## src/rtl/wb_arbiter.sv

```systemverilog
// Round-robin arbiter sharing the register-file writeback port between the ip, lsp and md units.
// The winner is captured into a registered output slot that is held until downstream accepts it.
module wb_arbiter #(
  parameter int unsigned XLEN = 64,
  parameter int unsigned REGW = 5
) (
  input  logic            clk,
  input  logic            rst,
  input  logic [REGW-1:0] ip_wb_dst,
  input  logic [XLEN-1:0] ip_wb_result,
  input  logic [XLEN-1:0] ip_wb_pc,
  input  logic            ip_wb_wb_en,
  input  logic            ip_wb_valid,
  output logic            ip_wb_ready,
  input  logic [REGW-1:0] lsp_wb_dst,
  input  logic [XLEN-1:0] lsp_wb_result,
  input  logic [XLEN-1:0] lsp_wb_pc,
  input  logic            lsp_wb_wb_en,
  input  logic            lsp_wb_valid,
  output logic            lsp_wb_ready,
  input  logic [REGW-1:0] md_wb_dst,
  input  logic [XLEN-1:0] md_wb_result,
  input  logic [XLEN-1:0] md_wb_pc,
  input  logic            md_wb_wb_en,
  input  logic            md_wb_valid,
  output logic            md_wb_ready,
  output logic [REGW-1:0] wb_ix_dst,
  output logic [XLEN-1:0] wb_ix_result,
  output logic [XLEN-1:0] wb_ix_pc,
  output logic            wb_ix_wb_en,
  output logic [1:0]      wb_ix_src,
  output logic            wb_ix_valid,
  input  logic            wb_ix_ready
);

  localparam int unsigned NSRC = 3;
  localparam logic [1:0] SRC_IP  = 2'd0;
  localparam logic [1:0] SRC_LSP = 2'd1;
  localparam logic [1:0] SRC_MD  = 2'd2;

  logic            wb_ix_valid_q, wb_ix_valid_d;
  logic [1:0]      last_grant_q, last_grant_d;
  logic [REGW-1:0] dst_q, dst_d;
  logic [XLEN-1:0] result_q, result_d;
  logic [XLEN-1:0] pc_q, pc_d;
  logic            wb_en_q, wb_en_d;
  logic [1:0]      src_q, src_d;

  logic [NSRC-1:0] src_valid_c;
  logic [NSRC-1:0] grant_c;
  logic            can_accept_c;
  logic            grant_any_c;
  logic [1:0]      grant_id_c;
  logic [1:0]      scan_idx_c;

  assign src_valid_c  = {md_wb_valid, lsp_wb_valid, ip_wb_valid};
  assign can_accept_c = !wb_ix_valid_q || wb_ix_ready;

  // Round-robin scan starting just after the last winner, wrapping md -> ip.
  always_comb begin
    grant_any_c = 1'b0;
    grant_id_c  = SRC_IP;
    scan_idx_c  = (last_grant_q == SRC_MD) ? SRC_IP : last_grant_q + 2'd1;
    for (int unsigned k = 0; k < NSRC; k++) begin
      if (!grant_any_c && src_valid_c[scan_idx_c]) begin
        grant_any_c = 1'b1;
        grant_id_c  = scan_idx_c;
      end
      scan_idx_c = (scan_idx_c == SRC_MD) ? SRC_IP : scan_idx_c + 2'd1;
    end
    if (rst || !can_accept_c) begin
      grant_any_c = 1'b0;
    end
    grant_c = grant_any_c ? (NSRC'(1) << grant_id_c) : '0;
  end

  assign ip_wb_ready  = grant_c[SRC_IP];
  assign lsp_wb_ready = grant_c[SRC_LSP];
  assign md_wb_ready  = grant_c[SRC_MD];

  // Slot load / drain / hold.
  always_comb begin
    wb_ix_valid_d = wb_ix_valid_q;
    last_grant_d  = last_grant_q;
    dst_d         = dst_q;
    result_d      = result_q;
    pc_d          = pc_q;
    wb_en_d       = wb_en_q;
    src_d         = src_q;
    if (can_accept_c) begin
      wb_ix_valid_d = grant_any_c;
      if (grant_any_c) begin
        last_grant_d = grant_id_c;
        src_d        = grant_id_c;
        case (grant_id_c)
          SRC_LSP: begin
            dst_d    = lsp_wb_dst;
            result_d = lsp_wb_result;
            pc_d     = lsp_wb_pc;
            wb_en_d  = lsp_wb_wb_en;
          end
          SRC_MD: begin
            dst_d    = md_wb_dst;
            result_d = md_wb_result;
            pc_d     = md_wb_pc;
            wb_en_d  = md_wb_wb_en;
          end
          default: begin
            dst_d    = ip_wb_dst;
            result_d = ip_wb_result;
            pc_d     = ip_wb_pc;
            wb_en_d  = ip_wb_wb_en;
          end
        endcase
      end
    end
  end

  always_ff @(posedge clk) begin
    if (rst) begin
      wb_ix_valid_q <= 1'b0;
      last_grant_q  <= SRC_MD;
    end else begin
      wb_ix_valid_q <= wb_ix_valid_d;
      last_grant_q  <= last_grant_d;
    end
  end

  // Payload is qualified by wb_ix_valid, so it carries no reset.
  always_ff @(posedge clk) begin
    dst_q    <= dst_d;
    result_q <= result_d;
    pc_q     <= pc_d;
    wb_en_q  <= wb_en_d;
    src_q    <= src_d;
  end

  assign wb_ix_valid  = wb_ix_valid_q;
  assign wb_ix_dst    = dst_q;
  assign wb_ix_result = result_q;
  assign wb_ix_pc     = pc_q;
  assign wb_ix_wb_en  = wb_en_q;
  assign wb_ix_src    = src_q;

endmodule

```

## config.mk

```make
export PLATFORM = asap7
export DESIGN_NAME = wb_arbiter
export DESIGN_NICKNAME = d
export VERILOG_FILES = /design/src/rtl/wb_arbiter.sv
export SDC_FILE = /design/constraint.sdc
export NUM_CORES = 1
export LEC_CHECK = 0
export BUFFER_PORTS_ARGS = -buffer_cell BUFx3_ASAP7_75t_R
export CAP_MARGIN = 20
export CORE_AREA = 0.8 0.8 17.9 18.1
export CORNER = WC
export DETAILED_ROUTE_END_ITERATION = 8
export DIE_AREA = 0 0 18.7 18.9
export PLACE_DENSITY = 0.8
export SYNTH_ARGS = -nofsm -noshare
export SYNTH_HDL_FRONTEND = slang
export SYNTH_SLANG_ARGS = --single-unit
```

## constraint.sdc

```tcl
# times in ps, capacitances in fF
create_clock -name clk -period 1020 [get_ports clk]
set_input_delay 255 -clock clk [delete_from_list [all_inputs] [get_ports clk]]
set_output_delay 255 -clock clk [all_outputs]
set_load 0.5 [all_outputs]
```

==> qor.yml, run 1 <==
sta:
  grt_setup_unrepaired: "false"
  finalHoldViolCount: 0
  fin_skew_ps: 13.25
  post-route-min-period_ps: 797.2
  finalCritPeriodShare_pct: 78.15
  setup_tns_ps: 0
  max_slew_margin_pct: 9.864
  fmax_mhz: 1254
  tightest_slew_ps: 288.4
  finalSetupViolCount: 0
  drv_slew: 0
place:
  dp_hpwl_microns: 3018
  gp_congestion: 0.6242
  numPortBuffers: 547
outcome:
  run_status: "complete, no violations"
worst_setup_path:
  cp_max_fo: 26
  cp-start-kind: "input pin"
  critPathRequiredTime_ps: 765
  worstPathArrival_ps: 542
  path_class: "in -> out"
  worstSetupEndpointType: "output port"
routing:
  drt-vias-per-instance: 7.393
  vias: 12520
  wl_per_cell_microns: 2.418
  dr_wl_m3_microns: 1728
  ant_nets: 0
  drt_iter0_drc: 433
  m4_length_microns: 690
  m2_length_microns: 1293
  first_pass_iters: 4
  drt_wl_total_microns: 4096
  drc: 0
power_and_ir_drop:
  power.density_nw_per_um2: 3035
  sw_frac_of_total_pct: 26.16
  power_switching_mw: 0.1360
  p_int_mw: 0.3817
  p_clk_share_pct: 30.4
  peakVddDrop_mv: 1.089
  leakage_nw: 2286
  pwr-share-seq_pct: 34.5
  comb_power_share_pct: 35.1
job:
  cap_violations: 0
die:
  dieArea_sq_um: 353.4
  die_h_microns: 18.90
  rows: 64
  die_w_microns: 18.70
  coreArea_sq_um: 294.9
  start_util_pct: 40.94
  ioPinCount: 548
yosys:
  synth_nets: 1499
  ys_types: 20
  syn_inst: 1091
  ys_seq_area_share_pct: 33.58
  ys_warn_count: 1
  ys_ff_latch: 139
  postSynthAreaPerCell_sq_um: 0.1106
  syn-cell-area_sq_um: 120.7
final_layout:
  layout_common_cells: "BUFx3, AND3x1, INVx1, DFFHQNx1, AND2x2"
  syn_to_final_growth_pct: 41.93
  n_antenna_cell: 0
  final_core_util_pct: 58.10
  drive_gt1_share_pct: 47.00
  mostFrequentLayoutCell: "BUFx3"
  nets: 1962
clock_tree:
  cts.htree.levels: 4
  cts_resized: 0
  clock_sinks: 139
  path_clk_slew_ps: 25
  cts_buffers: 17
  root_buffer: "BUFx4"
  clk-insertion-delay-late_ps: 127
  hold_buffers: 0
  clockBufferDepth: 2
  cts_tree: "done"
  cts_setup_buffers: 0
grt:
  grt_overflow: 0
  grt_start_max_net_pins: 119
  grt_pass1_wl_microns: 6033
  grt_use_total_pct: 13.41
  grt_pass1_vias: 11820
worst_hold_path:
  hp-class: "reg -> reg"
[power by group through the flow]
stage | combinational [mW] | sequential, mW | clock [mW]
after floorplan | 0.105 | 0.183 | 0
final | 0.183 | 0.179 | 0.158
after global placement | 0.181 | 0.183 | 0
after global routing | 0.191 | 0.180 | 0.163
after CTS | 0.183 | 0.180 | 0.159
after detailed placement | 0.182 | 0.184 | 0
[through the flow]
step | total power [mW] | setup WS, ps | hold WS (ps) | instances | cell area (sq um)
2_1_floorplan | 0.2879 | 263.4 | 95.89 | 1091 | 120.7
3_3_place_gp | 0.3644 | 217.6 | 98.47 | 1663 | 164.7
3_5_place_dp | 0.3657 | 201.5 | 98.65 | 1663 | 164.7
4_1_cts | 0.5209 | 223.4 | 99.94 | 1694 | 171.3
5_1_grt | 0.5349 | 216.0 | 102.7 | 1694 | 171.3
6_report | 0.5200 | 222.8 | 101.1 | 1694 | 171.3
[registers in the layout (all words and copies together) (netlist names)]
register	cells
wb_ix_wb_en	1
wb_ix_src	2
last_grant_q	2
wb_ix_valid	1
wb_ix_dst	5
wb_ix_result	64
wb_ix_pc	64
[synthesized netlist by cell type]
master    number  area (sq um)
AOI21x1        2        0.2333
DFFHQNx1     139         40.53
NOR2x1         3        0.2624
AND3x1       270         23.62
BUFx3         23         2.012
AND2x2       137         11.98
BUFx4f         1        0.1166
AO21x1         4        0.3499
INVx1        141         6.167
OR3x1          1       0.08748
AND4x1       134         13.68
AO221x1        1        0.1458
BUFx2         91         6.634
AOI22x1        1        0.1458
NAND2x1        2        0.1750
AO22x1         1        0.1312
BUFx6f         3        0.4374
OA211x2        1        0.1166
OA21x2         2        0.2041
OR4x1        134         13.68
[kinds of logic after synthesis]
logic type | after synthesis | share of synthesized area (%)
simple gates | 681 | 52.59
buf+inv | 259 | 12.73
flops | 139 | 33.58
compound gates | 12 | 1.099
[worst paths after layout]
path,cells past startpoint,slack (ps),end,from
setup reg to reg,5,374,wb_ix_pc[30],wb_ix_valid
hold / removal,2,101,wb_ix_src[1],wb_ix_src[1]
setup / recovery,5,223,lsp_wb_ready,lsp_wb_valid
hold reg to reg,2,101,wb_ix_src[1],wb_ix_src[1]
[layer usage]
metal  global-route usage [%]  vias to the layer above  part of all wire [%]
M1                          -                     4774                     -
M3                      23.56                     1189                    42
M6                          0                        0                 0.024
M7                          0                        -                     0
M4                      7.380                      348                    17
M5                      7.756                        2                   9.4
M2                      27.99                     6211                    32
[area by class of cell]
cell class	instances	area (sq um)
Clock inverter	6	0.6415
Tap cell	128	3.732
Multi-Input combinational cell	693	64.85
Sequential cell	139	40.53
Clock buffer	25	5.949
Timing Repair Buffer	562	49.44
Fill cell	1601	123.6
Inverter	141	6.167
[worst max-delay path, cell delays in order]
cell and delay (ps):
BUFx3 27, OR3x1 52, OA211x2 112, AND2x2 64, BUFx3 30
No activity file was read; power rests on OpenSTA's default activity.
==> run 2: changes to the inputs <==
==> config.mk (replaced) <==
export PLATFORM = asap7
export DESIGN_NAME = wb_arbiter
export DESIGN_NICKNAME = d
export VERILOG_FILES = /design/src/rtl/wb_arbiter.sv
export SDC_FILE = /design/constraint.sdc
export NUM_CORES = 1
export LEC_CHECK = 0
export ABC_AREA = 1
export BUFFER_PORTS_ARGS = -buffer_cell BUFx3_ASAP7_75t_R
export CAP_MARGIN = 20
export CORE_ASPECT_RATIO = 1.5
export CORE_MARGIN = 0.75
export CORE_UTILIZATION = 50
export CORNER = WC
export DETAILED_ROUTE_END_ITERATION = 8
export PLACE_DENSITY = 0.88
export SYNTH_ARGS = -nofsm -noshare
export SYNTH_HDL_FRONTEND = slang
export SYNTH_SLANG_ARGS = --single-unit
==> constraint.sdc (replaced) <==
# times in ps, capacitances in fF
create_clock -name clk -period 770 [get_ports clk]
set_input_delay 192.5 -clock clk [delete_from_list [all_inputs] [get_ports clk]]
set_output_delay 192.5 -clock clk [all_outputs]
set_load 0.5 [all_outputs]
==> run 2 against run 1 <==
  * Sequential share of layout area fell by 4.5 points
  * Area after synthesis rose by 28%
  * Global-route usage rose by 0.80 points
  * First-iteration DRC count fell by 67%
  * Critical path depth rose by 3
  * Die area rose by 3.0%
  * Cell count rose by 27%
  * Synthesized cell count rose by 34%
  * Clock-buffer cell count rose by 5
  * Register-to-register slack got worse by 270 ps
  * Non-clock buffer count rose by 15
  * Clock power rose by 58%
  * Largest cell class unchanged
  * Largest power group unchanged
  * Highest routed layer is now M5
==> qor.yml, run 2 <==
clock_tree:
  hold_buffers: 0  # unchanged
  clockBufferDepth: 2  # unchanged
  clk-insertion-delay-late_ps: 113  # -15 ps
  cts.htree.levels: 4  # unchanged
  cts_tree: "done"
  root_buffer: "BUFx8"
  cts_buffers: 17  # unchanged
  path_clk_slew_ps: 17  # -8 ps
  clock_sinks: 139  # unchanged
worst_setup_path:
  path_class: "reg -> out"
  worstPathArrival_ps: 547  # +5 ps
  worstSetupEndpointType: "output port"
  reg2reg_from: "last_grant_q[1]"
  cp-start-kind: "flop"
  critPathRequiredTime_ps: 578  # -188 ps
  r2r_end: "wb_ix_result[12]"
  reg2reg_setup_slack_ps: 109  # -265 ps
  rr_worst_depth: 12  # +7
  critPathLaunch: "last_grant_q[1]"
  critPathCapture: "ip_wb_ready"
  cp_max_fo: 7  # -73%
power_and_ir_drop:
  power.density_nw_per_um2: 6785  # +120%
  peakVddDrop_mv: 4.045  # +270%
  leakage_nw: 2461  # +7.7%
sta:
  finalCritPeriodShare_pct: 96.10
  grt_setup_unrepaired: "false"
  setup_tns_ps: 0  # unchanged
  post-route-min-period_ps: 740.0
  tightest_slew_ps: 273.8  # -14.67 ps
  finalSetupViolCount: 0  # unchanged
  finalHoldViolCount: 0  # unchanged
  drv_slew: 0  # unchanged
  fmax_mhz: 1351
  max_slew_margin_pct: 14.45  # +4.6 points
  fin_skew_ps: 8.397  # -4.848 ps
grt:
  grt_pass1_wl_microns: 6491  # +7.6%
  grt_start_max_net_pins: 71  # -40%
  grt_use_total_pct: 14.21  # +0.80 points
  grt_overflow: 0  # unchanged
  grt_pass1_vias: 13060  # +10%
yosys:
  syn_inst: 1464  # +34%
  ys_warn_count: 1  # unchanged
  synth_top_area_share_pct: 26.32  # -7.3 points
  synth_nets: 1872  # +25%
  synth_area_leaders: "DFFHQNx1, NAND2x1, NOR2x1"
  synth-main-ff-cell: "DFFHQNx1"
  async_reset_ff_share_pct: 0  # unchanged
  synth.most_common_cell: "INVx1"
  ys_types: 25  # +25%
  yosys.area.top_type: "DFFHQNx1"
  ys_ff_latch: 139  # unchanged
  synth_common_cells: "INVx1, NAND2x1, NOR2x1, OAI21x1, DFFHQNx1"
  syn-cell-area_sq_um: 154.0  # +28%
  postSynthAreaPerCell_sq_um: 0.1052  # -4.9%
  ys_seq_area_share_pct: 26.32  # -7.3 points
routing:
  drc: 0  # unchanged
  drt_iter0_drc: 141  # -67%
  first_pass_iters: 4  # unchanged
  drt-vias-per-instance: 5.994  # -19%
  drt_wl_total_microns: 4242  # +3.6%
  wl_per_cell_microns: 1.970  # -19%
  ant_nets: 0  # unchanged
  vias: 12910  # +3.1%
final_layout:
  n_antenna_cell: 0  # unchanged
  mostFrequentLayoutCell: "BUFx3"
  drive_gt1_share_pct: 30.88  # -16 points
  layout_common_cells: "BUFx3, INVx1, NAND2x1, NOR2x1, OAI21x1"
  nets: 2392  # +22%
  final_core_util_pct: 69.20  # +11 points
  syn_to_final_growth_pct: 37.14
die:
  start_util_pct: 50.46  # +9.5 points
  dieArea_sq_um: 364.0  # +3.0%
  rows: 79  # +23%
  coreArea_sq_um: 305.2  # +3.5%
  die_h_microns: 22.99  # +22%
  die_w_microns: 15.83  # -15%
  ioPinCount: 548  # unchanged
job:
  cap_violations: 0  # unchanged
place:
  numPortBuffers: 547  # unchanged
  dp_hpwl_microns: 3420  # +13%
  gp_congestion: 0.6101  # -2.3%
worst_hold_path:
  hp-class: "in -> reg"
outcome:
  run_status: "complete, no violations"
==> run 2: cell types whose count changed in the layout (fill, tap and decap cells not counted), sizes merged, moves of 20 or more <==
cell / delta
OAI21: +150
NAND3: +137
AND3: -267
AND2: -135
INV: +259
BUF: +20
NOR2: +260
OR4: -134
AND4: -134
NAND2: +264
==> run 2: critical path: stages, from the launching register on <==
cell      delay [ps]
DFFHQNx2         117
BUFx2             63
AND3x4            51
NOR2x2            22
NAND2x1           24
OAI21x1           56
NOR2x1            36
AND3x1            34
BUFx3             30
==> run 2: what timing repair did <==
item	CTS	global route
setup endpoints to repair	3	2
resized for setup	0	1
setup buffers	3	0
pin swaps	1	0
==> run 2: cell families after synthesis <==
kind of cell / after synthesis / synth area share (%)
AND/OR/NAND/NOR: 674 / 44.95
buffers and inverters: 482 / 15.94
AO/OA/AOI/OAI: 169 / 12.79
flip-flops: 139 / 26.32
==> run 2: worst min path at each step <==
stage / slack (ps) / from / depth (start not counted) / endpoint
floorplan: 96 / wb_ix_src[0] / 2 / wb_ix_src[0]
global placement: 98 / wb_ix_src[0] / 2 / wb_ix_src[0]
detailed placement: 100 / wb_ix_src[1] / 2 / wb_ix_src[1]
CTS: 91 / rst / 2 / last_grant_q[0]
global route: 92 / rst / 2 / last_grant_q[0]
finish: 97 / rst / 2 / last_grant_q[0]
==> run 2: power by group <==
part           switching, mW  leakage, nW  internal, mW
Sequential            0.0271          421         0.338
Combinational          0.481         1870         0.335
Clock                 0.0752          174         0.174
==> run 2: cell type report <==
cell class	count	area, sq um
tap	158	4.607
clock buffer	30	8.092
sequential	139	40.55
timing repair buffer	577	51.15
inverter	406	17.89
fill	1473	94.03
multi-input combinational	843	88.92
==> run 2: metrics by stage <==
step | hold WS [ps] | setup slack, ps | power, mW | cells | cell area [sq um]
after floorplan | 95.89 | 76.03 | 0.9712 | 1464 | 154.0
after global placement | 97.68 | 40.60 | 1.177 | 2120 | 202.9
after detailed placement | 100.0 | 31.18 | 1.189 | 2120 | 202.9
after CTS | 91.20 | 9.255 | 1.441 | 2153 | 211.2
after global routing | 91.86 | 6.010 | 1.492 | 2153 | 211.2
final | 96.96 | 30.01 | 1.433 | 2153 | 211.2
==> run 2: layer usage <==
layer	routed length, microns	global-route usage (%)	part of all wire, %
M7	0	0	0
M6	0	0	0
M5	364	7.591	8.6
M4	640	7.289	15
M3	1975	28.18	47
M2	1261	26.87	30
==> run 3: changes to the inputs <==
--- a/config.mk
+++ b/config.mk
@@ -9,11 +9,12 @@
 export BUFFER_PORTS_ARGS = -buffer_cell BUFx3_ASAP7_75t_R
 export CAP_MARGIN = 20
 export CORE_ASPECT_RATIO = 1.5
-export CORE_MARGIN = 0.75
-export CORE_UTILIZATION = 50
+export CORE_MARGIN = 1.5
+export CORE_UTILIZATION = 35
 export CORNER = WC
 export DETAILED_ROUTE_END_ITERATION = 8
-export PLACE_DENSITY = 0.88
+export MAX_ROUTING_LAYER = M5
+export PLACE_DENSITY = 0.67
 export SYNTH_ARGS = -nofsm -noshare
 export SYNTH_HDL_FRONTEND = slang
 export SYNTH_SLANG_ARGS = --single-unit
==> run 3 against run 2 <==
  * Clock skew up 0.70 ps
  * First-iteration DRC count decreased by 31%
  * Sequential share of layout area decreased by 0.052 points
  * Register-to-register slack better by 13 ps
  * Die area up 59%
  * Clock-buffer cell count down 10
  * Maximum frequency about the same
  * Critical endpoint unchanged
==> qor.yml, run 3 (synthesized netlist as in run 2, its figures left out) <==
outcome:
  run_status: "complete, no violations"
routing:
  vias: 12710  # -1.5%
  drt_wl_total_microns: 4780  # +13%
  first_pass_iters: 4  # unchanged
  drc: 0  # unchanged
  wl_per_cell_microns: 2.178  # +11%
  drt_iter0_drc: 97  # -31%
  ant_nets: 0  # unchanged
  drt-vias-per-instance: 5.791  # -3.4%
sta:
  post-route-min-period_ps: 740.1  # +0.1202 ps
  finalHoldViolCount: 0  # unchanged
  grt_setup_unrepaired: "false"
  drv_slew: 0  # unchanged
  max_slew_margin_pct: 20.61  # +6.2 points
  tightest_slew_ps: 254.0  # -19.72 ps
  finalWorstSetupSlack_ps: 29.89  # -0.1202 ps
  holdWs_ps: 95.59  # -1.367 ps
  fin_skew_ps: 9.095  # +0.6982 ps
  setup_tns_ps: 0  # unchanged
  finalCritPeriodShare_pct: 96.12  # about the same
  finalSetupViolCount: 0  # unchanged
  fmax_mhz: 1351  # about the same
worst_setup_path:
  reg2reg_setup_slack_ps: 122  # +13 ps
  critPathRequiredTime_ps: 578  # about the same
  worstSetupEndpointType: "output port"
  cp_max_fo: 7  # unchanged
  path_class: "reg -> out"
  worstPathArrival_ps: 548  # about the same
  cp-start-kind: "flop"
final_layout:
  nets: 2402  # +0.42%
  syn_to_final_growth_pct: 37.46
  n_antenna_cell: 0  # unchanged
  mostFrequentLayoutCell: "BUFx3"
  layout_common_cells: "BUFx3, INVx1, NAND2x1, NOR2x1, OAI21x1"
  design_area_sq_um: 211.7  # +0.23%
  drive_gt1_share_pct: 31.24  # +0.36 points
  fin_cells: 2195  # +2.0%
  final_core_util_pct: 48.88  # -20 points
power_and_ir_drop:
  total_power_mw: 1.399  # -2.4%
  leakage_nw: 2451  # -0.42%
  peakVddDrop_mv: 2.452  # -39%
  power.density_nw_per_um2: 6608  # -2.6%
clock_tree:
  clk-insertion-delay-late_ps: 114  # about the same
  cts_tree: "done"
  cts_buffers: 17  # unchanged
  path_clk_slew_ps: 20  # +3 ps
  clockBufferDepth: 2  # unchanged
  root_buffer: "BUFx8"
  cts.htree.levels: 4  # unchanged
  clock_sinks: 139  # unchanged
place:
  numPortBuffers: 547  # unchanged
  gp_congestion: 0.6690  # +9.7%
  place_inst: 2162  # +2.0%
  dp_hpwl_microns: 3958  # +16%
  place_ws_ps: 68.55  # +37.37 ps
  placedInstanceArea_sq_um: 205.0  # +1.0%
die:
  ioPinCount: 548  # unchanged
  die_h_microns: 28.69  # +25%
  rows: 94  # +19%
  start_util_pct: 35.56  # -15 points
  dieArea_sq_um: 577.5  # +59%
  coreArea_sq_um: 433.1  # +42%
  die_w_microns: 20.13  # +27%
grt:
  grt_start_max_net_pins: 53  # -25%
  grt_pass1_wl_microns: 7055  # +8.7%
  grt_overflow: 0  # unchanged
  grt_use_total_pct: 12.87  # -1.3 points
  grt_pass1_vias: 12570  # -3.7%
worst_hold_path:
  hp-class: "in -> reg"
job:
  cap_violations: 0  # unchanged
[run 3: power breakdown]
group	switching (mW)	internal [mW]	leakage, nW
Clock	0.0851	0.126	138
Combinational	0.483	0.340	1890
Sequential	0.0256	0.337	420
Total	0.594	0.803	2450
[run 3: layout make-up]
cell class	count	area, sq um
multi-input cells	843	88.92
repair buffers	587	52.21
inverters	406	17.89
flip-flops and latches	139	40.53
clock buffers	20	5.526
fillers	2386	221.4
clock inverters	12	1.137
well taps	188	5.482
[run 3: path summary, 6_finish.rpt]
check | cells past startpoint | endpoint | startpoint
max | 9 | ip_wb_ready | last_grant_q[1]
min | 2 | last_grant_q[0] | rst
max reg2reg | 11 | wb_ix_pc[32] | last_grant_q[0]
min reg2reg | 2 | wb_ix_src[0] | wb_ix_src[0]
[run 3: metal layers]
metal | routed length, microns | vias up | global-route usage [%]
M6 | 0 | 0 | -
M7 | 0 | - | -
M3 | 1928 | 884 | 17.39
M5 | 516 | 0 | 6.721
M1 | - | 5297 | -
M4 | 629 | 306 | 5.236
M2 | 1706 | 6224 | 19.84
[run 3: critical path: stages (launching register included)]
cell and delay, ps:
DFFHQNx1 96, BUFx2 61, NAND3x1 27, INVx1 23, AOI21x1 20, AND2x2 39
AOI21x1 33, BUFx2 59, AND3x1 46, BUFx3 28
[run 3: repair_timing]
| item | 4_1_cts | 5_1_grt |
|---|---|---|
| setup endpoints to repair | 1 | 0 |
| gates resized for setup | 0 | 0 |
| hold buffers | 0 | 0 |
| setup buffers | 1 | 0 |
